This design was run with modified .lib files in place of the original ASAP7 PDK's. Gate delays, capacitances and power were changed (see the excerpt below), so these are not the results of the original ASAP7. The PDK's .lef, .gds and wire RC files are unchanged.

--- src/rtl/spi_slave_if_pkg.sv ---
// Shared constants and helpers for the SPI slave front end.
// SPI_DATA_W / SPI_SYNC_STAGES may be predefined to override the defaults.
`ifndef SPI_DATA_W
`define SPI_DATA_W 8
`endif
`ifndef SPI_SYNC_STAGES
`define SPI_SYNC_STAGES 2
`endif

package spi_slave_if_pkg;

  localparam int   SPI_DATA_W_DEF      = `SPI_DATA_W;
  localparam int   SPI_SYNC_STAGES_DEF = `SPI_SYNC_STAGES;
  localparam logic SPI_IDLE_SCK        = 1'b0;
  localparam logic SPI_IDLE_CS_N       = 1'b1;

  typedef struct packed {
    logic rise;
    logic fall;
  } edges_t;

  function automatic edges_t detect_edges(input logic cur, input logic prev);
    edges_t e;
    e.rise = cur & ~prev;
    e.fall = ~cur & prev;
    return e;
  endfunction

endpackage

--- src/rtl/pad_sync.sv ---
// Multi-flop synchronizer for one asynchronous pad; resets to the pad's idle level.
module pad_sync #(
  parameter int   STAGES  = 2,
  parameter logic RST_VAL = 1'b0
) (
  input  logic clk,
  input  logic rst_n,
  input  logic d,
  output logic q
);

  logic [STAGES-1:0] sr;

  // NOTE: resetting to the idle level keeps the first post-reset cycle from looking like an edge.
  always_ff @(posedge clk or negedge rst_n) begin
    if (!rst_n) sr <= {STAGES{RST_VAL}};
    else        sr <= {sr[STAGES-2:0], d};
  end

  assign q = sr[STAGES-1];

endmodule

--- src/rtl/spi_slave_if.sv ---
// SPI mode-0 slave front end: synchronizes pads, frames MSB-first words, shifts miso.
// Define SPI_FRAME_ERR_EN to add the spi_frame_err output for aborted words.
module spi_slave_if
  import spi_slave_if_pkg::*;
#(
  parameter int SYNC_STAGES = SPI_SYNC_STAGES_DEF,
  parameter int DATA_W      = SPI_DATA_W_DEF
) (
  input  logic              clk,
  input  logic              rst_n,
  input  logic              spi_sck,
  input  logic              spi_cs_n,
  input  logic              spi_mosi,
  output logic              spi_miso,
  output logic              spi_miso_oe,
  output logic [DATA_W-1:0] spi_c_data_in,
  output logic              spi_c_data_stb,
  output logic              spi_tsx_start,
  input  logic [DATA_W-1:0] spi_c_data_out,
  output logic              spi_busy
`ifdef SPI_FRAME_ERR_EN
  ,
  output logic              spi_frame_err
`endif
);

  localparam int              CNT_W    = $clog2(DATA_W);
  localparam logic [CNT_W-1:0] LAST_BIT = CNT_W'(DATA_W - 1);

  logic sck_s, cs_n_s, mosi_s;
  logic sck_q, cs_n_q;
  edges_t sck_e;
  logic cs_fall, rise_en, fall_en;

  logic [CNT_W-1:0]  bit_cnt;
  // The final bit comes straight from mosi, so only DATA_W-1 bits are ever stored.
  logic [DATA_W-2:0] rx_sr;
  logic [DATA_W-1:0] tx_sr;

  pad_sync #(.STAGES(SYNC_STAGES), .RST_VAL(SPI_IDLE_SCK)) u_sync_sck (
    .clk(clk), .rst_n(rst_n), .d(spi_sck), .q(sck_s)
  );
  pad_sync #(.STAGES(SYNC_STAGES), .RST_VAL(SPI_IDLE_CS_N)) u_sync_cs_n (
    .clk(clk), .rst_n(rst_n), .d(spi_cs_n), .q(cs_n_s)
  );
  pad_sync #(.STAGES(SYNC_STAGES), .RST_VAL(1'b0)) u_sync_mosi (
    .clk(clk), .rst_n(rst_n), .d(spi_mosi), .q(mosi_s)
  );

  assign sck_e   = detect_edges(sck_s, sck_q);
  assign cs_fall = ~cs_n_s & cs_n_q;
  // A transaction start takes precedence over a coincident sck rise.
  assign rise_en = sck_e.rise & ~cs_n_s & ~cs_fall;
  assign fall_en = sck_e.fall & ~cs_n_s;

  // NOTE: sequential state uses non-blocking assignments so every flop samples pre-edge values.
  always_ff @(posedge clk or negedge rst_n) begin
    if (!rst_n) begin
      sck_q          <= SPI_IDLE_SCK;
      cs_n_q         <= SPI_IDLE_CS_N;
      bit_cnt        <= '0;
      rx_sr          <= '0;
      tx_sr          <= '0;
      spi_c_data_in  <= '0;
      spi_c_data_stb <= 1'b0;
      spi_tsx_start  <= 1'b0;
    end else begin
      sck_q          <= sck_s;
      cs_n_q         <= cs_n_s;
      spi_c_data_stb <= 1'b0;
      spi_tsx_start  <= cs_fall;

      if (cs_fall) begin
        bit_cnt <= '0;
        rx_sr   <= '0;
      end else if (cs_n_s) begin
        bit_cnt <= '0;
      end else if (rise_en) begin
        rx_sr <= {rx_sr[DATA_W-3:0], mosi_s};
        if (bit_cnt == LAST_BIT) begin
          bit_cnt        <= '0;
          spi_c_data_in  <= {rx_sr, mosi_s};
          spi_c_data_stb <= 1'b1;
        end else begin
          bit_cnt <= bit_cnt + CNT_W'(1);
        end
      end

      // Between words miso follows the controller until the first rise commits the word.
      if (bit_cnt == '0 && !rise_en)
        tx_sr <= spi_c_data_out;
      else if (fall_en)
        tx_sr <= {tx_sr[DATA_W-2:0], 1'b0};
    end
  end

`ifdef SPI_FRAME_ERR_EN
  always_ff @(posedge clk or negedge rst_n) begin
    if (!rst_n) spi_frame_err <= 1'b0;
    else        spi_frame_err <= cs_n_s & ~cs_n_q & (bit_cnt != '0);
  end
`endif

  assign spi_miso    = tx_sr[DATA_W-1];
  assign spi_miso_oe = ~cs_n_s;
  assign spi_busy    = ~cs_n_s;

endmodule

--- config.mk ---
export PLATFORM = asap7
export DESIGN_NAME = spi_slave_if
export DESIGN_NICKNAME = d
export VERILOG_FILES = /design/src/rtl/spi_slave_if_pkg.sv /design/src/rtl/pad_sync.sv /design/src/rtl/spi_slave_if.sv
export SDC_FILE = /design/constraint.sdc
export NUM_CORES = 1
export LEC_CHECK = 0
export BUFFER_PORTS_ARGS = -buffer_cell BUFx4_ASAP7_75t_R
export CAP_MARGIN = 25
export CORE_ASPECT_RATIO = 0.75
export CORE_UTILIZATION = 56
export CORNER = WC
export CTS_CLUSTER_DIAMETER = 8
export CTS_CLUSTER_SIZE = 40
export DETAILED_ROUTE_END_ITERATION = 8
export GPL_ROUTABILITY_DRIVEN = 0
export PLACE_DENSITY = 0.87
export SLEW_MARGIN = 5
export SYNTH_ARGS = -nofsm -noshare
export SYNTH_HDL_FRONTEND = slang
export SYNTH_SLANG_ARGS = --single-unit
export WC_NLDM_LIB_FILES = /design/modified/asap7sc7p5t_AO_RVT_SS_nldm_211120.lib /design/modified/asap7sc7p5t_INVBUF_RVT_SS_nldm_220122.lib /design/modified/asap7sc7p5t_OA_RVT_SS_nldm_211120.lib /design/modified/asap7sc7p5t_SIMPLE_RVT_SS_nldm_211120.lib /design/modified/asap7sc7p5t_SEQ_RVT_SS_nldm_220123.lib
--- constraint.sdc ---
# times in ps, capacitances in fF
create_clock -name clk -period 675 [get_ports clk]
set_clock_uncertainty 15 [all_clocks]
set_input_delay 67.5 -clock clk [delete_from_list [all_inputs] [get_ports clk]]
set_output_delay 67.5 -clock clk [all_outputs]
set_load 0.5 [all_outputs]
--- asap7_excerpts/config.mk ---
# Excerpt of asap7/config.mk
# A value set with ?= is a default, which the design's own settings replace.
export DONT_USE_CELLS          = *x1p*_ASAP7* *xp*_ASAP7*
export DONT_USE_CELLS          += SDF* ICG*
export IO_PLACER_H             ?= M4
export IO_PLACER_V             ?= M5
export MIN_ROUTING_LAYER       ?= M2
export MIN_CLK_ROUTING_LAYER   ?= M4
export MAX_ROUTING_LAYER       ?= M7
--- asap7_excerpts/tech.lef ---
# Excerpt of asap7/lef/asap7_tech_1x_201209.lef
LAYER M1
  TYPE ROUTING ;
  DIRECTION VERTICAL ;
  PITCH 0.036 ;
  WIDTH 0.018 ;
END M1
LAYER M2
  TYPE ROUTING ;
  DIRECTION HORIZONTAL ;
  WIDTH 0.018 ;
  PITCH 0.045 0.036 ;
END M2
LAYER M3
  TYPE ROUTING ;
  DIRECTION VERTICAL ;
  PITCH 0.036 ;
  WIDTH 0.018 ;
END M3
LAYER M4
  TYPE ROUTING ;
  DIRECTION HORIZONTAL ;
  PITCH 0.048 ;
  WIDTH 0.024 ;
END M4
LAYER M5
  TYPE ROUTING ;
  DIRECTION VERTICAL ;
  PITCH 0.048 ;
  WIDTH 0.024 ;
END M5
LAYER M6
  TYPE ROUTING ;
  DIRECTION HORIZONTAL ;
  PITCH 0.064 ;
  WIDTH 0.032 ;
END M6
LAYER M7
  TYPE ROUTING ;
  DIRECTION VERTICAL ;
  PITCH 0.064 ;
  WIDTH 0.032 ;
  TYPE ROUTING ;
  DIRECTION VERTICAL ;
END M7
# Excerpt of asap7/lef/asap7sc7p5t_28_R_1x_220121a.lef
SITE asap7sc7p5t
  CLASS CORE ;
  SIZE 0.054 BY 0.270 ;
END asap7sc7p5t
--- asap7_excerpts/setRC.tcl ---
# Excerpt of asap7/setRC.tcl
# Resistance in kohm and capacitance in fF, per um of wire. Final timing uses extracted values instead.
set_layer_rc -layer M2 -resistance 4.62311E-02 -capacitance 1.84542E-01
set_layer_rc -layer M3 -resistance 3.63251E-02 -capacitance 1.53955E-01
set_layer_rc -layer M4 -resistance 2.03083E-02 -capacitance 1.89434E-01
set_layer_rc -layer M5 -resistance 1.93005E-02 -capacitance 1.71593E-01
set_layer_rc -layer M6 -resistance 1.18619E-02 -capacitance 1.76146E-01
set_layer_rc -layer M7 -resistance 1.25311E-02 -capacitance 1.47030E-01
set_wire_rc -signal -resistance 3.23151E-02 -capacitance 1.73323E-01
set_wire_rc -clock -resistance 5.13971E-02 -capacitance 1.44549E-01
--- asap7_excerpts/modified/cells.lib ---
/* modified .lib: these are not the original PDK's values */
/* An excerpt, not the whole library; the values are the modified ones that the flow read. It holds,
   for a selection of cell families, the type with the most instances after synthesis of the first
   run. Some cells of the worst setup path after layout of the first run are included. Some of that
   path's arcs have their delay table, with only the index points near the path's slews and loads.
   Of an arc's conditions, only those that set its delay on the path are kept. The other tables are
   samples, cut to their first index points. Units and nominal conditions, the same in each file,
   are given once. Other cells, attributes and tables are omitted. */
/* /design/modified/asap7sc7p5t_AO_RVT_SS_nldm_211120.lib (modified) */
library (asap7sc7p5t_AO_RVT_SS_nldm_211120) {
  delay_model : table_lookup;
  capacitive_load_unit (1,ff);
  leakage_power_unit : "1pW";
  time_unit : "1ps";
  voltage_unit : "1V";
  input_threshold_pct_fall : 50;
  input_threshold_pct_rise : 50;
  nom_voltage : 0.63;
  output_threshold_pct_fall : 50;
  output_threshold_pct_rise : 50;
  slew_lower_threshold_pct_fall : 10;
  slew_lower_threshold_pct_rise : 10;
  slew_upper_threshold_pct_fall : 90;
  slew_upper_threshold_pct_rise : 90;
  lu_table_template (delay_template_7x7_x1) {
    variable_1 : input_net_transition;
    variable_2 : total_output_net_capacitance;
  }
  cell (AOI21x1_ASAP7_75t_R) {
    area : 0.11664;
    leakage_power () {
      value : 1989.65;
    }
    pin (Y) {
      direction : output;
      function : "(!A1 * !B) + (!A2 * !B)";
      timing () {
        related_pin : "B";
        timing_sense : negative_unate;
        timing_type : combinational;
        when : "(A1 * !A2)";
        cell_rise (delay_template_7x7_x1) {
          index_1 ("20, 40, 80");
          index_2 ("0.72, 1.44, 2.88");
          values ( \
            "22.4011, 27.8186, 38.5324", \
            "28.2841, 34.9107, 45.754", \
            "35.7663, 44.5004, 58.8744" \
          );
        }
      }
    }
    pin (A1) {
      direction : input;
      capacitance : 1.15298;
    }
    pin (A2) {
      direction : input;
      capacitance : 0.991594;
    }
    pin (B) {
      direction : input;
      capacitance : 1.19431;
    }
  }
}
/* /design/modified/asap7sc7p5t_INVBUF_RVT_SS_nldm_220122.lib (modified) */
library (asap7sc7p5t_INVBUF_RVT_SS_nldm_211120) {
  lu_table_template (delay_template_7x7_x1) {
    variable_1 : input_net_transition;
    variable_2 : total_output_net_capacitance;
  }
  cell (BUFx2_ASAP7_75t_R) {
    area : 0.0729;
    leakage_power () {
      value : 1923.62;
    }
    pin (Y) {
      direction : output;
      function : "A";
      timing () {
        related_pin : "A";
        timing_sense : positive_unate;
        timing_type : combinational;
        cell_rise (delay_template_7x7_x1) {
          index_1 ("5, 10");
          index_2 ("1.44, 2.88");
          values ( \
            "24.8952, 30.2989", \
            "26.8303, 32.2581" \
          );
        }
      }
    }
    pin (A) {
      direction : input;
      capacitance : 0.59767;
    }
  }
  cell (INVx1_ASAP7_75t_R) {
    area : 0.04374;
    leakage_power () {
      value : 473.796;
    }
    pin (Y) {
      direction : output;
      function : "!A";
      timing () {
        related_pin : "A";
        timing_sense : negative_unate;
        timing_type : combinational;
        cell_rise (delay_template_7x7_x1) {
          index_1 ("5, 10");
          index_2 ("0.72, 1.44, 2.88");
          values ( \
            "12.42, 18.2791, 29.8484", \
            "14.6319, 20.5314, 32.1139" \
          );
        }
      }
    }
    pin (A) {
      direction : input;
      capacitance : 0.64243;
    }
  }
}
/* /design/modified/asap7sc7p5t_OA_RVT_SS_nldm_211120.lib (modified) */
library (asap7sc7p5t_OA_RVT_SS_nldm_211120) {
  lu_table_template (delay_template_7x7_x1) {
    variable_1 : input_net_transition;
    variable_2 : total_output_net_capacitance;
  }
  cell (OAI21x1_ASAP7_75t_R) {
    area : 0.11664;
    leakage_power () {
      value : 2348.33;
    }
    pin (Y) {
      direction : output;
      function : "(!A1 * !A2) + (!B)";
      timing () {
        related_pin : "A1";
        timing_sense : negative_unate;
        timing_type : combinational;
        cell_rise (delay_template_7x7_x1) {
          index_1 ("5, 10, 20");
          index_2 ("0.72, 1.44, 2.88");
          values ( \
            "12.0897, 15.8306, 23.1977", \
            "13.2183, 16.9415, 24.3615", \
            "15.6387, 19.3713, 26.8049" \
          );
        }
      }
    }
    pin (A1) {
      direction : input;
      capacitance : 1.15163;
    }
    pin (A2) {
      direction : input;
      capacitance : 0.979291;
    }
    pin (B) {
      direction : input;
      capacitance : 1.30767;
    }
  }
}
/* /design/modified/asap7sc7p5t_SIMPLE_RVT_SS_nldm_211120.lib (modified) */
library (asap7sc7p5t_SIMPLE_RVT_SS_nldm_211120) {
  lu_table_template (delay_template_7x7_x1) {
    variable_1 : input_net_transition;
    variable_2 : total_output_net_capacitance;
  }
  power_lut_template (power_template_7x7_x1) {
    variable_1 : input_transition_time;
    variable_2 : total_output_net_capacitance;
  }
  cell (AND2x2_ASAP7_75t_R) {
    area : 0.08748;
    pin (Y) {
      direction : output;
      function : "(A * B)";
      timing () {
        related_pin : "B";
        timing_sense : positive_unate;
        timing_type : combinational;
        cell_fall (delay_template_7x7_x1) {
          index_1 ("80, 160");
          index_2 ("1.44, 2.88");
          values ( \
            "56.2153, 61.6569", \
            "72.7169, 78.5726" \
          );
        }
      }
    }
    pin (A) {
      direction : input;
      capacitance : 0.451971;
    }
    pin (B) {
      direction : input;
      capacitance : 0.495292;
    }
  }
  cell (AND4x1_ASAP7_75t_R) {
    area : 0.10206;
    leakage_power () {
      value : 871.542;
    }
    pin (Y) {
      direction : output;
      function : "(A * B * C * D)";
      internal_power () {
        related_pin : "D";
        rise_power (power_template_7x7_x1) {
          index_1 ("5, 10, 20");
          index_2 ("0.72, 1.44, 2.88");
          values ( \
            "0.0753747, 0.0774608, 0.0801761", \
            "0.0736745, 0.075564, 0.0783245", \
            "0.0711223, 0.0730413, 0.0757122" \
          );
        }
      }
    }
    pin (A) {
      direction : input;
      capacitance : 0.558592;
    }
    pin (B) {
      direction : input;
      capacitance : 0.51605;
    }
    pin (C) {
      direction : input;
      capacitance : 0.512382;
    }
    pin (D) {
      direction : input;
      capacitance : 0.531746;
    }
  }
  cell (NAND2x1_ASAP7_75t_R) {
    area : 0.08748;
    leakage_power () {
      value : 1019.9;
    }
    pin (Y) {
      direction : output;
      function : "(!A) + (!B)";
      timing () {
        related_pin : "A";
        timing_sense : negative_unate;
        timing_type : combinational;
        cell_rise (delay_template_7x7_x1) {
          index_1 ("5, 10");
          index_2 ("0.72, 1.44, 2.88");
          values ( \
            "11.926, 15.7076, 23.1114", \
            "13.236, 17.05, 24.4845" \
          );
        }
      }
    }
    pin (A) {
      direction : input;
      capacitance : 0.860156;
    }
    pin (B) {
      direction : input;
      capacitance : 0.859733;
    }
  }
  cell (NOR2x1_ASAP7_75t_R) {
    area : 0.08748;
    leakage_power () {
      value : 1501.31;
    }
    pin (Y) {
      direction : output;
      function : "(!A * !B)";
      timing () {
        related_pin : "A";
        timing_sense : negative_unate;
        timing_type : combinational;
        cell_rise (delay_template_7x7_x1) {
          index_1 ("5, 10");
          index_2 ("0.72, 1.44");
          values ( \
            "12.1319, 16.1775", \
            "13.5518, 17.6274" \
          );
        }
      }
    }
    pin (A) {
      direction : input;
      capacitance : 1.06243;
    }
    pin (B) {
      direction : input;
      capacitance : 1.07989;
    }
  }
  cell (OR3x1_ASAP7_75t_R) {
    area : 0.08748;
    leakage_power () {
      value : 1057.53;
    }
    pin (Y) {
      direction : output;
      function : "(A) + (B) + (C)";
      internal_power () {
        related_pin : "C";
        rise_power (power_template_7x7_x1) {
          index_1 ("5, 10");
          index_2 ("0.72, 1.44");
          values ( \
            "0.080323, 0.083204", \
            "0.0787175, 0.0815994" \
          );
        }
      }
    }
    pin (A) {
      direction : input;
      capacitance : 0.58213;
    }
    pin (B) {
      direction : input;
      capacitance : 0.541557;
    }
    pin (C) {
      direction : input;
      capacitance : 0.542109;
    }
  }
  cell (OR4x1_ASAP7_75t_R) {
    area : 0.10206;
    pin (Y) {
      direction : output;
      function : "(A) + (B) + (C) + (D)";
      timing () {
        related_pin : "D";
        timing_sense : positive_unate;
        timing_type : combinational;
        cell_fall (delay_template_7x7_x1) {
          index_1 ("20, 40");
          index_2 ("2.88, 5.76, 11.52, 23.04");
          values ( \
            "115.699, 141.114, 186.053, 271.703", \
            "120.543, 145.956, 190.959, 276.534" \
          );
        }
      }
    }
    pin (A) {
      direction : input;
      capacitance : 0.587227;
    }
    pin (B) {
      direction : input;
      capacitance : 0.540473;
    }
    pin (C) {
      direction : input;
      capacitance : 0.536204;
    }
    pin (D) {
      direction : input;
      capacitance : 0.556443;
    }
  }
  cell (TIEHIx1_ASAP7_75t_R) {
    area : 0.04374;
    leakage_power () {
      value : 0.936672;
    }
    pin (H) {
      direction : output;
      function : "1";
    }
  }
  cell (XNOR2x2_ASAP7_75t_R) {
    area : 0.16038;
    leakage_power () {
      value : 2689.57;
    }
    pin (Y) {
      direction : output;
      function : "(A * B) + (!A * !B)";
      timing () {
        related_pin : "A";
        timing_sense : positive_unate;
        timing_type : combinational;
        when : "B";
        cell_rise (delay_template_7x7_x1) {
          index_1 ("5, 10, 20");
          index_2 ("1.44, 2.88, 5.76");
          values ( \
            "41.5714, 49.2434, 62.4993", \
            "43.2967, 50.9714, 64.2286", \
            "46.697, 54.3576, 67.619" \
          );
        }
      }
    }
    pin (A) {
      direction : input;
      capacitance : 0.857081;
    }
    pin (B) {
      direction : input;
      capacitance : 0.815851;
    }
  }
}
/* /design/modified/asap7sc7p5t_SEQ_RVT_SS_nldm_220123.lib (modified) */
library (asap7sc7p5t_SEQ_RVT_SS_nldm_220123) {
  lu_table_template (delay_template_7x7) {
    variable_1 : input_net_transition;
    variable_2 : total_output_net_capacitance;
  }
  power_lut_template (passive_power_template_7x1) {
    variable_1 : input_transition_time;
  }
  cell (DFFASRHQNx1_ASAP7_75t_R) {
    area : 0.37908;
    leakage_power () {
      value : 4204.61;
    }
    pin (QN) {
      direction : output;
      function : "IQN";
      timing () {
        related_pin : "CLK";
        timing_sense : non_unate;
        timing_type : rising_edge;
        cell_fall (delay_template_7x7) {
          index_1 ("40, 80, 160");
          index_2 ("1.44, 2.88, 5.76");
          values ( \
            "136.86, 155.905, 183.417", \
            "151.669, 170.716, 198.256", \
            "172.66, 191.7, 219.244" \
          );
        }
      }
    }
    pin (CLK) {
      direction : input;
      capacitance : 0.516439;
      internal_power () {
        when : "(!D * !RESETN * !SETN * !QN)";
        rise_power (passive_power_template_7x1) {
          index_1 ("5, 10");
          values ( \
            "0.299298, 0.297081" \
          );
        }
      }
    }
    pin (D) {
      direction : input;
      capacitance : 0.628095;
    }
    pin (RESETN) {
      direction : input;
      capacitance : 0.83779;
    }
    pin (SETN) {
      direction : input;
      capacitance : 1.22143;
    }
    ff (IQN,IQNN) {
      clear : "!SETN";
      clocked_on : "CLK";
      next_state : "!D";
      preset : "!RESETN";
    }
  }
}
Results with the modified .lib:
# [After elaboration in Yosys (flattened, before gate mapping)]
# Index checks and enable logic that the tools add are counted.
[op_classes] add_sub_neg=1 n_eq_ne=2 muxes=13 bitwise=10 n_reduce_logical=8
[op_table] cell="2-to-1 mux 7 bit" n=3
[op_table] cell="2-to-1 mux 8 bit" n=2
[op_table] cell="2-to-1 mux 3 bit" n=4
[op_table] cell="AND 1 bit" n=6
[op_table] cell="2-to-1 mux 1 bit" n=4
[op_table] cell="NOT 1 bit" n=4
[op_table] cell="AND reduction 4 bit" n=1
[op_table] cell="nonzero test 2 bit" n=2
[op_table] cell="adder 3 x 1 -> 3 bit (second input constant)" n=1
[op_table] cell="== test 3 bit (second input constant)" n=1
[op_table] cell="zero test 3 bit" n=1
[op_table] cell="nonzero test 3 bit" n=1
[op_table] cell="inequality test 2 bit (second input constant)" n=1
[op_table] cell="AND reduction 2 bit" n=1
[op_table] cell="logical AND 1 bit" n=1
[op_table] cell="zero test 1 bit" n=1
[word_totals] ff_bits=36 in_bits=13 output_inout_bits=13

# [Depth between registers and ports, before layout]
# Gate-level depths: netlist of the first run.
[logic_depth] depth_word=7 ltp_mapped=6

# [Cells and area by module]
# Synthesis of the first run repeated with hierarchy kept, for this count alone.
[hier_totals] hier_cells=144 hier_area_um2=23.051
[modules_own_cells] mod="spi_slave_if" instances=1 cells_per_inst=129 area_each_um2=20.208 seq_area_each_um2=11.372
[modules_own_cells] mod="pad_sync" instances=3 cells_per_inst=5 area_each_um2=0.948 seq_area_each_um2=0.758

# [Worst setup path before layout of the first run]
# No wires, ideal clock.
[synth_path] path_kind="reg2reg" start="register bit_cnt[0]" end="register spi_c_data_in[1]" setup_ps=54.4 arrival_time_ps=431.5 t_required_ps=605.6 path_slack_ps=174.1 stages_incl_launch_ff=6 n_path_buf=1 cell_sequence="DFFASRHQNx1 OR3x1 OR4x1 BUFx3 AND2x2 AOI21x1"
[synth_via] elab_chain_cells=2
[synth_lines] item="start, declared" line_no="spi_slave_if.sv:35" rtl="logic [CNT_W-1:0] bit_cnt;"
[synth_lines] item="start signal, assigned" line_no="spi_slave_if.sv:85" rtl="bit_cnt <= bit_cnt + CNT_W'(1);"
[synth_lines] item="== test 3 bit" line_no="spi_slave_if.sv:80" rtl="if (bit_cnt == LAST_BIT) begin"
[synth_lines] item="AND reduction 4 bit (no line)"
[synth_lines] item="end signal, assigned" line_no="spi_slave_if.sv:82" rtl="spi_c_data_in <= {rx_sr, mosi_s};"
[synth_lines] item="end, declared" line_no="spi_slave_if.sv:16" rtl="output logic [DATA_W-1:0] spi_c_data_in,"
# No other way between the ends.
# A chain may end at the register's enable or synchronous reset.

# [Final worst setup path of the first run]
[layout_path] start="register bit_cnt[0]" end="register spi_c_data_in[7]"
# Same word-level chain as after synthesis.

# [Use of the excerpt's cells after synthesis of the first run]
[synth_cell_usage] cell="DFFASRHQNx1" n=36 area_um2=13.647
[synth_cell_usage] cell="INVx1" n=18 area_um2=0.787
[synth_cell_usage] cell="OR3x1" n=11 area_um2=0.962
[synth_cell_usage] cell="AND4x1" n=10 area_um2=1.021
[synth_cell_usage] cell="AOI21x1" n=8 area_um2=0.933
[synth_cell_usage] cell="OAI21x1" n=8 area_um2=0.933
[synth_cell_usage] cell="AND2x2" n=8 area_um2=0.700
[synth_cell_usage] cell="BUFx2" n=7 area_um2=0.510
[synth_cell_usage] cell="NAND2x1" n=3 area_um2=0.262
[synth_cell_usage] cell="OR4x1" n=2 area_um2=0.204
[synth_cell_usage] cell="NOR2x1" n=2 area_um2=0.175
[synth_cell_usage] cell="XNOR2x2" n=1 area_um2=0.160
[synth_cell_usage] cell="TIEHIx1" n=1 area_um2=0.044
[synth_cell_usage] cell="types not in the excerpt (7)" n=20 area_um2=2.508
[synth_cell_usage] cell="total" n=135 area_um2=22.847

# [Cell delays on the worst setup path of the routed design of the first run]
# Extracted parasitics: loads include the wires, and delays are computed at the effective capacitance, not at the whole load.
[layout_launch] path_kind="reg2reg" launch_clk_at_ps=83.6
[layout_path_arcs] cell="DFFASRHQNx1" arc="CLK -> QN" edge_in_out="rise -> fall" input_wire_delay_ps=0.0 input_transition_ps=57.3 load_cap_fF=4.13 cell_delay_ps=174.1 out_arrival_ps=257.7
[layout_path_arcs] cell="OR3x1" arc="A -> Y" edge_in_out="fall -> fall" input_wire_delay_ps=0.3 input_transition_ps=99.6 load_cap_fF=0.65 cell_delay_ps=92.5 out_arrival_ps=350.4
[layout_path_arcs] cell="OR4x1" arc="D -> Y" edge_in_out="fall -> fall" input_wire_delay_ps=0.1 input_transition_ps=30.7 load_cap_fF=7.79 cell_delay_ps=158.7 out_arrival_ps=509.2
[layout_path_arcs] cell="AND2x2" arc="B -> Y" edge_in_out="fall -> fall" input_wire_delay_ps=1.7 input_transition_ps=146.0 load_cap_fF=1.38 cell_delay_ps=69.5 out_arrival_ps=580.4
[layout_path_arcs] cell="AOI21x1" arc="B -> Y" edge_in_out="fall -> rise" input_wire_delay_ps=0.1 input_transition_ps=22.0 load_cap_fF=0.96 cell_delay_ps=24.8 out_arrival_ps=605.4
[layout_path_end] arrival_time_ps=605.5 t_required_ps=701.8 path_slack_ps=96.3

Results with the modified .lib:
==> results of run 1 <==
## what timing repair did
item                       in CTS  in global routing
setup endpoints to repair       0                  0
hold endpoints to repair       47                  2
hold buffers                   18                  1
## final cells by class
class,count,area (um^2)
Sequential cell,36,13.65
Fill cell,180,9.564
Multi-Input combinational cell,71,7.684
Timing Repair Buffer,47,4.257
Tie cell,36,1.575
Tap cell,40,1.166
Clock buffer,8,0.8894
Inverter,19,0.8748
## power groups by stage
stage / Clock, mW / Combinational, mW / Sequential [mW]
finish: 0.0353 / 0.0116 / 0.0506
global route: 0.0371 / 0.0122 / 0.0508
CTS: 0.0356 / 0.0114 / 0.0506
detailed placement: 0 / 0.00986 / 0.0521
global placement: 0 / 0.00968 / 0.0520
floorplan: 0 / 0.00637 / 0.0519
## flip-flops by register name, summed over array words and instances (netlist names)
register        count
bit_cnt             3
cs_n_q              1
rx_sr               7
sck_q               1
spi_c_data_in       8
spi_c_data_stb      1
spi_tsx_start       1
tx_sr               8
u_sync_cs_n.sr      2
u_sync_mosi.sr      2
u_sync_sck.sr       2
## cell families (layout without fill, tap and decap cells)
group | after synthesis | count (layout) | share of synthesized area
compound gates | 33 | 33 | 0.1800
xor+xnor | 1 | 1 | 0.007020
buf+inv | 27 | 74 | 0.06445
flops | 36 | 36 | 0.5973
other cells | 1 | 36 | 0.001914
simple gates | 37 | 37 | 0.1493
## critical path, stage by stage, from the launching register on
cell         delay [ps]
DFFASRHQNx1         174
OR3x1                92
OR4x1               159
AND2x2               70
AOI21x1              25
## how the worst min path moves through the flow
stage                             end  cells past startpoint
floorplan                      cs_n_q                      0
detailed placement  u_sync_cs_n.sr[0]                      1
global placement    u_sync_mosi.sr[0]                      1
finish                       tx_sr[0]                      3
CTS                 u_sync_cs_n.sr[0]                      4
global route        u_sync_mosi.sr[0]                      3
## stage by stage
step / setup slack [ps] / instance area, um^2 / cells
2_1_floorplan: 174.1 / 24.38 / 170
3_3_place_gp: 119.9 / 27.72 / 230
3_5_place_dp: 112.9 / 27.72 / 230
4_1_cts: 98.55 / 30.02 / 256
5_1_grt: 85.83 / 30.09 / 257
6_report: 96.28 / 30.09 / 257
## routing by layer
metal / track usage / up-vias / part of all wire
M7: 0 / - / 0
M3: 0.1500 / 99 / 0.51
M2: 0.1561 / 827 / 0.34
M1: - / 579 / -
M6: 0 / 0 / 0
M4: 0.03426 / 24 / 0.11
M5: 0.03175 / 0 / 0.044
## cells in the final DEF (no fill, tap or decap), drive strengths merged
cell       count
NAND2          3
TIEHI         36
INV           19
AND3           1
OA31           1
AND4          10
AOI211         7
OAI21          8
AND2           8
BUF           55
NOR2           2
AOI21          8
DFFASRHQN     36
OR4            2
AO21           8
OR3           11
OA21           1
XNOR2          1
==> summary.md, run 1 <==
| Metric | Value |
|---|---|
| Via count | `1529` |
| Post-CTS Setup Inserts | `0` |
| Routed WL per cell | `1.502 um` |
| N_diodes | `0` |
| Status | `finished, final reports clean` |
| Least-Margin Pin Slew | `approximately 220 ps` |
| Share of cells above drive strength 1 | `0.3088` |
| CTS clock-pin slew for the worst setup and hold paths | `58 ps` |
| GRT overflow | `0` |
| Total Routed Length | `around 390 um` |
| CTS tree | `built` |
| Final setup fails | `0` |
| Crit path launch type | `register` |
| Min Tclk post-route | `578.7 ps` |
| Clock Latency Late Sink | `84 ps` |
| Async S/R FF share, synth | `1.000` |
| Die Ht | `~7.5 um` |
| Worst Setup EP | `spi_c_data_in[7]` |
| Die W | `9.375 um` |
| CP startpoint | `bit_cnt[0]` |
| HP Class | `input pin to register` |
| Max Buffers Root-to-Sink | `2` |
| Critical Path AT | `606 ps` |
| Clock network fraction of total power | `0.362` |
| Final #Nets | `229` |
| Reg power frac | `0.519` |
| Vias in the first global route | `1480` |
| Synth-to-layout area growth | `31.72%` |
| Overall power | `0.09749 mW` |
| Total CTS buffers | `5` |
| Yosys top cell area share | `0.5973` |
| R2R Setup Slk | `96 ps` |
| Crit path capture type | `register` |
| Peak VDD IR | `between 1 and 1.5 mV` |
| DRT Pass-1 Iters | `2` |
| Warnings from Yosys | `1` |
| Top cells by area, synth | `DFFASRHQNx1, AOI211x1, AND4x1` |
| Rows | `20` |
| Combinational Power Share | `0.119` |
| Final hold slack | `11.86 ps` |
| Fmax | `roughly 1.7 GHz` |
| Root Driver | `BUFx2` |
| R2R Path End | `spi_c_data_in[7]` |
| Remaining DRCs | `0` |
| Final core occ | `0.7588` |
| Synthesized flop and latch total | `36` |
| Post-synth top area cell | `DFFASRHQNx1` |
| Via-to-Cell Ratio | `5.949` |
| Die area | `70.60 um^2` |
| Critical hold path startpoint | `spi_c_data_out[0]` |
| Register-to-Register Path Depth | `4` |
| Top FF cell, synth | `DFFASRHQNx1` |
| Power Density | `3240 nW/um^2` |
| Critical path fanouts, max | `9` |
| Int Power | `0.07110 mW` |
| Final hold violations | `0` |
| Pin count of the biggest net entering global routing | `34` |
| Post-DRT Antenna Nets | `0` |
| Synthesized instance count | `~140` |
| M2 WL | `around 130 um` |
| Mapped Avg Cell Area | `0.1692 um^2` |
| Detail Placement HPWL | `267.4 um` |
| Initial Util | `0.5761` |
| First-pass GRT wire length | `676 um` |
| Synth cell count leaders | `DFFASRHQNx1, INVx1, OR3x1` |
| M4 WL | `just over 40 um` |
| R2r startpoint | `bit_cnt[0]` |
| Iter 0 DRT Violations | `32` |
| Leakage | `between 300 and 400 nW` |
| Seq/Total Area, Yosys | `0.5973` |
| Gr usage total | `0.07514` |
| Max Cap Viol | `0` |
| Sw Share | `0.2676` |
| # IOs | `26` |
| RSZ-0062 raised after global routing | `false` |
| Synth unique cells | `20` |
| Relative slew slack | `0.3147` |
| Critical path class | `register to register` |
| Setup_tns | `0 ps` |
| M3 wire length | `196 um` |
| Most frequent cell after synthesis | `DFFASRHQNx1` |
| CTS H-tree depth | `2` |
| Post-Syn Area | `22.85 um^2` |
| Fin. max-slew vios | `0` |
| Fin crit share | `0.8574` |
| P_sw | `0.02609 mW` |
| CTS Sinks | `36` |
| Core footprint | `39.66 um^2` |
| Worst path required time | `702 ps` |
| Port Buffer Count | `25` |
(Power assumes the default switching activity.)
==> run 2, diff against run 1 <==
--- a/config.mk
+++ b/config.mk
@@ -18,5 +18,7 @@
 export SLEW_MARGIN = 5
 export SYNTH_ARGS = -nofsm -noshare
 export SYNTH_HDL_FRONTEND = slang
+export SYNTH_HIERARCHICAL = 1
+export SYNTH_MINIMUM_KEEP_SIZE = 0
 export SYNTH_SLANG_ARGS = --single-unit
 export WC_NLDM_LIB_FILES = /design/modified/asap7sc7p5t_AO_RVT_SS_nldm_211120.lib /design/modified/asap7sc7p5t_INVBUF_RVT_SS_nldm_220122.lib /design/modified/asap7sc7p5t_OA_RVT_SS_nldm_211120.lib /design/modified/asap7sc7p5t_SIMPLE_RVT_SS_nldm_211120.lib /design/modified/asap7sc7p5t_SEQ_RVT_SS_nldm_220123.lib
Results with the modified .lib:
==> run 2 against run 1 <==
Against the previous run: sequential power grew 1%; global-route usage shrank 0.77 points; via count shrank 2.9%; final cell count grew 1.9%; maximum frequency shrank 6.0%; power shrank 6.1%; first-iteration DRC count shrank 78%; flip-flop and latch count is the same; worst setup slack lost 37 ps; count of clock-buffer cells in the layout shrank 1; combinational power grew 6%; critical path type unchanged; largest cell class unchanged; largest power group unchanged.
==> summary.md, run 2 <==
| Metric | Value |
|---|---|
| Status | `finished, final reports clean` |
| Max Buffers Root-to-Sink | `2` |
| Clock network fraction of total power | `0.308` |
| Synth cell count leaders | `DFFASRHQNx1, INVx1, OR3x1` |
| Compound-Gate Fraction of Synth Area | `0.1645` |
| Die W | `9.408 um` |
| Critical Path AT | `638 ps` |
| Setup_tns | `0 ps` |
| Root Driver | `BUFx2` |
| Critical path fanouts, max | `9` |
| Core footprint | `about 40 um^2` |
| Routed WL per cell | `1.378 um` |
| Final hold violations | `0` |
| Mapped Avg Cell Area | `between 0.15 and 0.2 um^2` |
| Power Density | `3082 nW/um^2` |
| R2R Path End | `spi_c_data_in[3]` |
| First-pass GRT wire length | `623 um` |
| M2 WL | `124 um` |
| Critical path class | `register to register` |
| DRT Pass-1 Iters | `2` |
| Pin count of the biggest net entering global routing | `34` |
| Gr usage total | `0.06742` |
| Yosys top cell area share | `0.5920` |
| Port Buffer Count | `25` |
| Commonest cells after routing, fill and taps aside | `DFFASRHQNx1, TIEHIx1, BUFx4, BUFx2, INVx1` |
| Via count | `1484` |
| Fraction of the mapped netlist area in simple logic gates | `0.1442` |
| Register-to-Register Path Depth | `4` |
| Clock Latency Late Sink | `~83 ps` |
| R2R Setup Slk | `60 ps` |
| Die Ht | `7.556 um` |
| Via-to-Cell Ratio | `5.664` |
| Crit path capture type | `register` |
| Initial Util | `0.5812` |
| Reg power frac | `0.558` |
| Total Routed Length | `361 um` |
| Layout fillers | `196` |
| Crit path launch type | `register` |
| M3 wire length | `182 um` |
| P_sw | `0.02574 mW` |
| CTS tree | `built` |
| Top FF cell, synth | `DFFASRHQNx1` |
| Post-Syn Area | `23.05 um^2` |
| Synth-to-layout area growth | `28.91%` |
| Iter 0 DRT Violations | `7` |
| XOR/XNOR share of the synthesized area | `0.006958` |
| # IOs | `26` |
| Synth unique cells | `25` |
| CTS Sinks | `36` |
| Rows | `20` |
| HP Class | `input pin to async pin` |
| Post-DRT Antenna Nets | `0` |
| Vias in the first global route | `1457` |
| Max Cap Viol | `0` |
| Synthesized flop and latch total | `36` |
| Least-Margin Pin Slew | `around 290 ps` |
| Peak VDD IR | `0.9621 mV` |
| Combinational family with the most area after synthesis | `compound AO/OA/AOI/OAI gates` |
| Final #Nets | `about 230` |
| Detail Placement HPWL | `261.5 um` |
| Total CTS buffers | `5` |
| Adder-cell share of the synthesized area | `0` |
| M4 WL | `roughly 41 um` |
| Leakage | `307.0 nW` |
| Synthesized instance count | `roughly 140` |
| Remaining DRCs | `0` |
| Seq/Total Area, Yosys | `0.5920` |
| Final setup fails | `0` |
| Fin. max-slew vios | `0` |
| CTS H-tree depth | `2` |
| Sw Share | `0.2811` |
| Share of cells above drive strength 1 | `0.3559` |
| Final core occ | `0.7493` |
| CTS clock-pin slew for the worst setup and hold paths | `57 ps` |
| R2r startpoint | `bit_cnt[0]` |
| Top flop regs | `spi_c_data_in (8), tx_sr (8), rx_sr (7)` |
| N_diodes | `0` |
| RSZ-0062 raised after global routing | `false` |
| Min Tclk post-route | `615.5 ps` |
| Combinational Power Share | `0.134` |
| Post-CTS sizing | `0` |
| Warnings from Yosys | `35` |
| Relative slew slack | `0.09330` |
| Async S/R FF share, synth | `1.000` |
| Worst path required time | `698 ps` |
| Int Power | `0.06553 mW` |
| Top cells by area, synth | `DFFASRHQNx1, OAI21x1, INVx1` |
| Fin crit share | `0.9118` |
| GRT overflow | `0` |
| Die area | `71.09 um^2` |
| Post-synth top area cell | `DFFASRHQNx1` |
| Most frequent cell after synthesis | `DFFASRHQNx1` |
| Fmax | `around 1.6 GHz` |
## run 2: cell types whose count changed in the layout (fill, tap and decap cells not counted), moves of 2 or more
cell	change
AND4x1	-8
BUFx10	-2
AND3x1	+2
INVx3	+7
INVx1	+2
OA211x2	+7
NAND2x1	+5
BUFx2	-3
AOI211x1	-7
## run 2: how the worst max path moves through the flow
stage | startpoint | to | slack, ps | cells after the start
floorplan | bit_cnt[0] | spi_c_data_in[1] | 157 | 5
global placement | bit_cnt[0] | spi_c_data_in[3] | 79 | 4
detailed placement | bit_cnt[0] | spi_c_data_in[3] | 72 | 4
CTS | bit_cnt[0] | spi_c_data_in[3] | 57 | 4
global route | bit_cnt[0] | spi_c_data_in[3] | 42 | 4
finish | bit_cnt[0] | spi_c_data_in[3] | 60 | 4
## run 2: critical path: stages, from the launching register on
cell and delay (ps):
DFFASRHQNx1 184, OR3x1 96, OR4x1 176, AND2x2 75
AOI21x1 25
## run 2: stage by stage
stage | instances | hold WS [ps] | cell area (um^2) | power (mW) | worst slack, ps
final | 262 | 6.969 | 29.71 | 0.09158 | 59.53
after global placement | 236 | 67.09 | 27.73 | 0.06305 | 79.17
after detailed placement | 236 | 67.05 | 27.73 | 0.06335 | 71.59
after floorplan | 176 | -4.909 | 24.45 | 0.05961 | 156.6
after global routing | 262 | 3.934 | 29.71 | 0.09444 | 42.16
after CTS | 262 | 4.911 | 29.71 | 0.09201 | 56.88
## run 2: cell type report
| type | count | area, um^2 | share of cell area |
|---|---|---|---|
| tie cells | 36 | 1.575 | 0.05299 |
| multi-input cells | 71 | 7.275 | 0.2448 |
| well taps | 40 | 1.166 | 0.03925 |
| flip-flops and latches | 36 | 13.65 | 0.4593 |
| clock buffers | 7 | 0.5978 | 0.02012 |
| repair buffers | 43 | 3.864 | 0.1300 |
| inverters | 28 | 1.516 | 0.05103 |
| clock inverters | 1 | 0.07290 | 0.002453 |
## run 2: repair_timing
| item | CTS | global route |
|---|---|---|
| endpoints found under the hold margin | 47 | 0 |
| hold buffers | 18 | 0 |
| endpoints found under the setup margin | 0 | 0 |
| setup buffers | 0 | 0 |
## run 2: cells by family (layout without fill, tap and decap cells)
logic type	Yosys count	after routing
XOR/XNOR	1	1
other	4	36
AO/OA/AOI/OAI	34	34
buffers and inverters	33	79
flip-flops	36	36
AND/OR/NAND/NOR	36	36
## run 2: power groups by stage
stage | combinational [mW] | sequential, mW | clock [mW]
after CTS | 0.0121 | 0.0511 | 0.0287
after global placement | 0.0105 | 0.0526 | 0
after floorplan | 0.00715 | 0.0525 | 0
after detailed placement | 0.0107 | 0.0526 | 0
after global routing | 0.0129 | 0.0513 | 0.0303
final | 0.0123 | 0.0511 | 0.0282
## run 2: per-layer routing
| metal | global-route usage | part of all wire |
|---|---|---|
| M2 | 0.1457 | 0.34 |
| M3 | 0.1358 | 0.50 |
| M4 | 0.02787 | 0.11 |
| M5 | 0.02303 | 0.036 |
| M6 | 0 | 0 |
| M7 | 0 | 0 |
==> run 3, diff against run 2 <==
--- a/config.mk
+++ b/config.mk
@@ -5,10 +5,11 @@
 export SDC_FILE = /design/constraint.sdc
 export NUM_CORES = 1
 export LEC_CHECK = 0
+export ABC_AREA = 1
 export BUFFER_PORTS_ARGS = -buffer_cell BUFx4_ASAP7_75t_R
 export CAP_MARGIN = 25
 export CORE_ASPECT_RATIO = 0.75
-export CORE_UTILIZATION = 56
+export CORE_UTILIZATION = 57
 export CORNER = WC
 export CTS_CLUSTER_DIAMETER = 8
 export CTS_CLUSTER_SIZE = 40
Results with the modified .lib:
==> run 3 against run 2 <==
Against the previous run: synthesized cell count up 13%; hold slack better by 0.63 ps; first-iteration DRC count grew to 3.1 times the previous value; clock power fell by 3%; global-route usage down 0.18 points; flip-flop and latch count stayed put; synthesized area increased by 12%.
==> summary.md, run 3 <==
| Metric | Value |
|---|---|
| Fin crit share | `0.7196` |
| Relative slew slack | `0.3006` |
| Routed WL per cell | `1.318 um` |
| Top cell by count, worst path | `NAND2x2` |
| Most frequent cell after synthesis | `DFFASRHQNx1` |
| Power Density | `4017 nW/um^2` |
| Peak VDD IR | `1.295 mV` |
| Layout fillers | `207` |
| Max Cap Viol | `0` |
| Die Ht | `7.835 um` |
| Status | `finished, final reports clean` |
| Detail Placement HPWL | `241.6 um` |
| Total area of sequential cells | `13.65 um^2` |
| Mapped Avg Cell Area | `~0.16 um^2` |
| Setup_tns | `0 ps` |
| Leakage | `~300 nW` |
| Synthesized flop and latch total | `36` |
| Synth cell count leaders | `DFFASRHQNx1, INVx1, NAND2x1` |
| Least-Margin Pin Slew | `223.8 ps` |
| First-pass GRT wire length | `approximately 630 um` |
| Synthesized instance count | `approximately 160` |
| Post-synth top area cell | `DFFASRHQNx1` |
| CTS clock-pin slew for the worst setup and hold paths | `59 ps` |
| CP top delay family | `simple AND/OR/NAND/NOR gates` |
| Root Driver | `BUFx2` |
| Max Buffers Root-to-Sink | `2` |
| N_diodes | `0` |
| Commonest cells after routing, fill and taps aside | `DFFASRHQNx1, TIEHIx1, INVx1, NAND2x1, BUFx4` |
| Final core occ | `0.7426` |
| Port Buffer Count | `25` |
| Rows | `21` |
| Crit path launch type | `register` |
| Yosys top cell area share | `0.5273` |
| Max incr delay on CP | `141 ps` |
| Synth-to-layout area growth | `25.63%` |
| Top cells by area, synth | `DFFASRHQNx1, NAND3x1, NAND2x1` |
| Total CTS buffers | `5` |
| Fin. max-slew vios | `0` |
| Async S/R FF share, synth | `1.000` |
| Share of cells above drive strength 1 | `0.3071` |
| CTS Sinks | `36` |
| Die W | `~10 um` |
| Synth unique cells | `17` |
| Post-DRT Antenna Nets | `0` |
| Clock Latency Late Sink | `86 ps` |
| Top FF cell, synth | `DFFASRHQNx1` |
| # IOs | `26` |
| Buf+Inv Stages, Crit Path | `2` |
| Critical Path AT | `521 ps` |
| CTS H-tree depth | `2` |
| Worst path required time | `roughly 710 ps` |
| GRT overflow | `0` |
| Remaining DRCs | `0` |
| RSZ-0062 raised after global routing | `false` |
| Total Routed Length | `373 um` |
| Post-CTS Setup Inserts | `0` |
| Crit-path slowest cell | `DFFASRHQNx1` |
| Initial Util | `0.5911` |
| Worst-path cell chain | `INVx3 -> NAND2x2 -> INVx2 -> NAND2x2 -> NOR2x2 -> NAND2x1 -> OA21x2` |
| Final hold violations | `0` |
| Multi-input logic area | `slightly below 10 um^2` |
| Fmax | `2.059 GHz` |
| DRT Pass-1 Iters | `3` |
| CTS tree | `built` |
| Post-Syn Area | `~26 um^2` |
| Hold_buf cts | `18` |
| Critical path fanouts, max | `19` |
| Top flop regs | `spi_c_data_in (8), tx_sr (8), rx_sr (7)` |
| Via count | `about 1600` |
| HP Class | `input pin to async pin` |
| Critical path class | `register to register` |
| Core footprint | `43.78 um^2` |
| Min Tclk post-route | `485.7 ps` |
| Gr usage total | `0.06562` |
| Warnings from Yosys | `35` |
| Crit path capture type | `register` |
| Via-to-Cell Ratio | `5.551` |
| Overall power | `0.1306 mW` |
| Vias in the first global route | `roughly 1500` |
| Die area | `76.63 um^2` |
| Final setup fails | `0` |
| Iter 0 DRT Violations | `22` |
| Seq/Total Area, Yosys | `0.5273` |
| Pin count of the biggest net entering global routing | `34` |
| Final #Nets | `253` |
-- run 3: path summary, 6_finish.rpt --
| check | start | to | slack [ps] | cells past startpoint |
|---|---|---|---|---|
| max | u_sync_sck/sr[1] | spi_c_data_in[1] | 189 | 7 |
| min | rst_n | u_sync_cs_n/sr[0] | 8 | 4 |
| max reg2reg | u_sync_sck/sr[1] | spi_c_data_in[1] | 189 | 7 |
| min reg2reg | u_sync_cs_n/sr[0] | u_sync_cs_n/sr[1] | 82 | 1 |
| max in group asynchronous | rst_n | rx_sr[2] | 530 | 5 |
| min in group clk | spi_c_data_out[0] | tx_sr[0] | 11 | 4 |
-- run 3: area by class of cell --
type | instances | share of cell area
clock buffers | 5 | 0.01121
clock inverters | 3 | 0.006726
inverters | 35 | 0.05426
multi-input cells | 83 | 0.3000
flip-flops and latches | 36 | 0.4197
well taps | 42 | 0.03767
tie cells | 36 | 0.04843
repair buffers | 43 | 0.1220
-- run 3: cells by family after synthesis --
family	Yosys count	synth area share
buffers and inverters	40	0.08901
AO/OA/AOI/OAI	20	0.09296
flip-flops	36	0.5273
AND/OR/NAND/NOR	63	0.2839
other	4	0.006761
-- run 3: metal layers --
layer / share of wire / vias to the layer above / GRT usage / routed length (um)
M1: - / 612 / - / -
M6: 0 / 0 / 0 / 0
M3: 0.48 / 80 / 0.1318 / 180
M5: 0.051 / 0 / 0.03027 / 19
M7: 0 / - / 0 / 0
M4: 0.078 / 21 / 0.02242 / 29
M2: 0.39 / 858 / 0.1397 / 144
-- run 3: report_power, final --
| part | internal, mW | switching (mW) | leakage (nW) |
|---|---|---|---|
| Combinational | 0.0142 | 0.0223 | 220 |
| Sequential | 0.0614 | 0.00513 | 79.8 |
| Clock | 0.00811 | 0.0191 | 6.94 |
-- run 3: stage by stage --
step | cells | area [um^2] | worst slack [ps] | hold WS, ps
6_report | 283 | 32.51 | 189.3 | 7.603
5_1_grt | 283 | 32.51 | 178.7 | 2.303
4_1_cts | 283 | 32.51 | 191.8 | 3.111
3_5_place_dp | 257 | 30.52 | 204.5 | 66.97
3_3_place_gp | 257 | 30.52 | 210.0 | 66.88
2_1_floorplan | 195 | 27.28 | 257.8 | -4.909
-- run 3: worst reg2reg max path: stages, from the launching register on --
cell,delay [ps]
DFFASRHQNx1,141
INVx3,33
NAND2x2,23
INVx2,26
NAND2x2,76
NOR2x2,82
NAND2x1,28
OA21x2,28
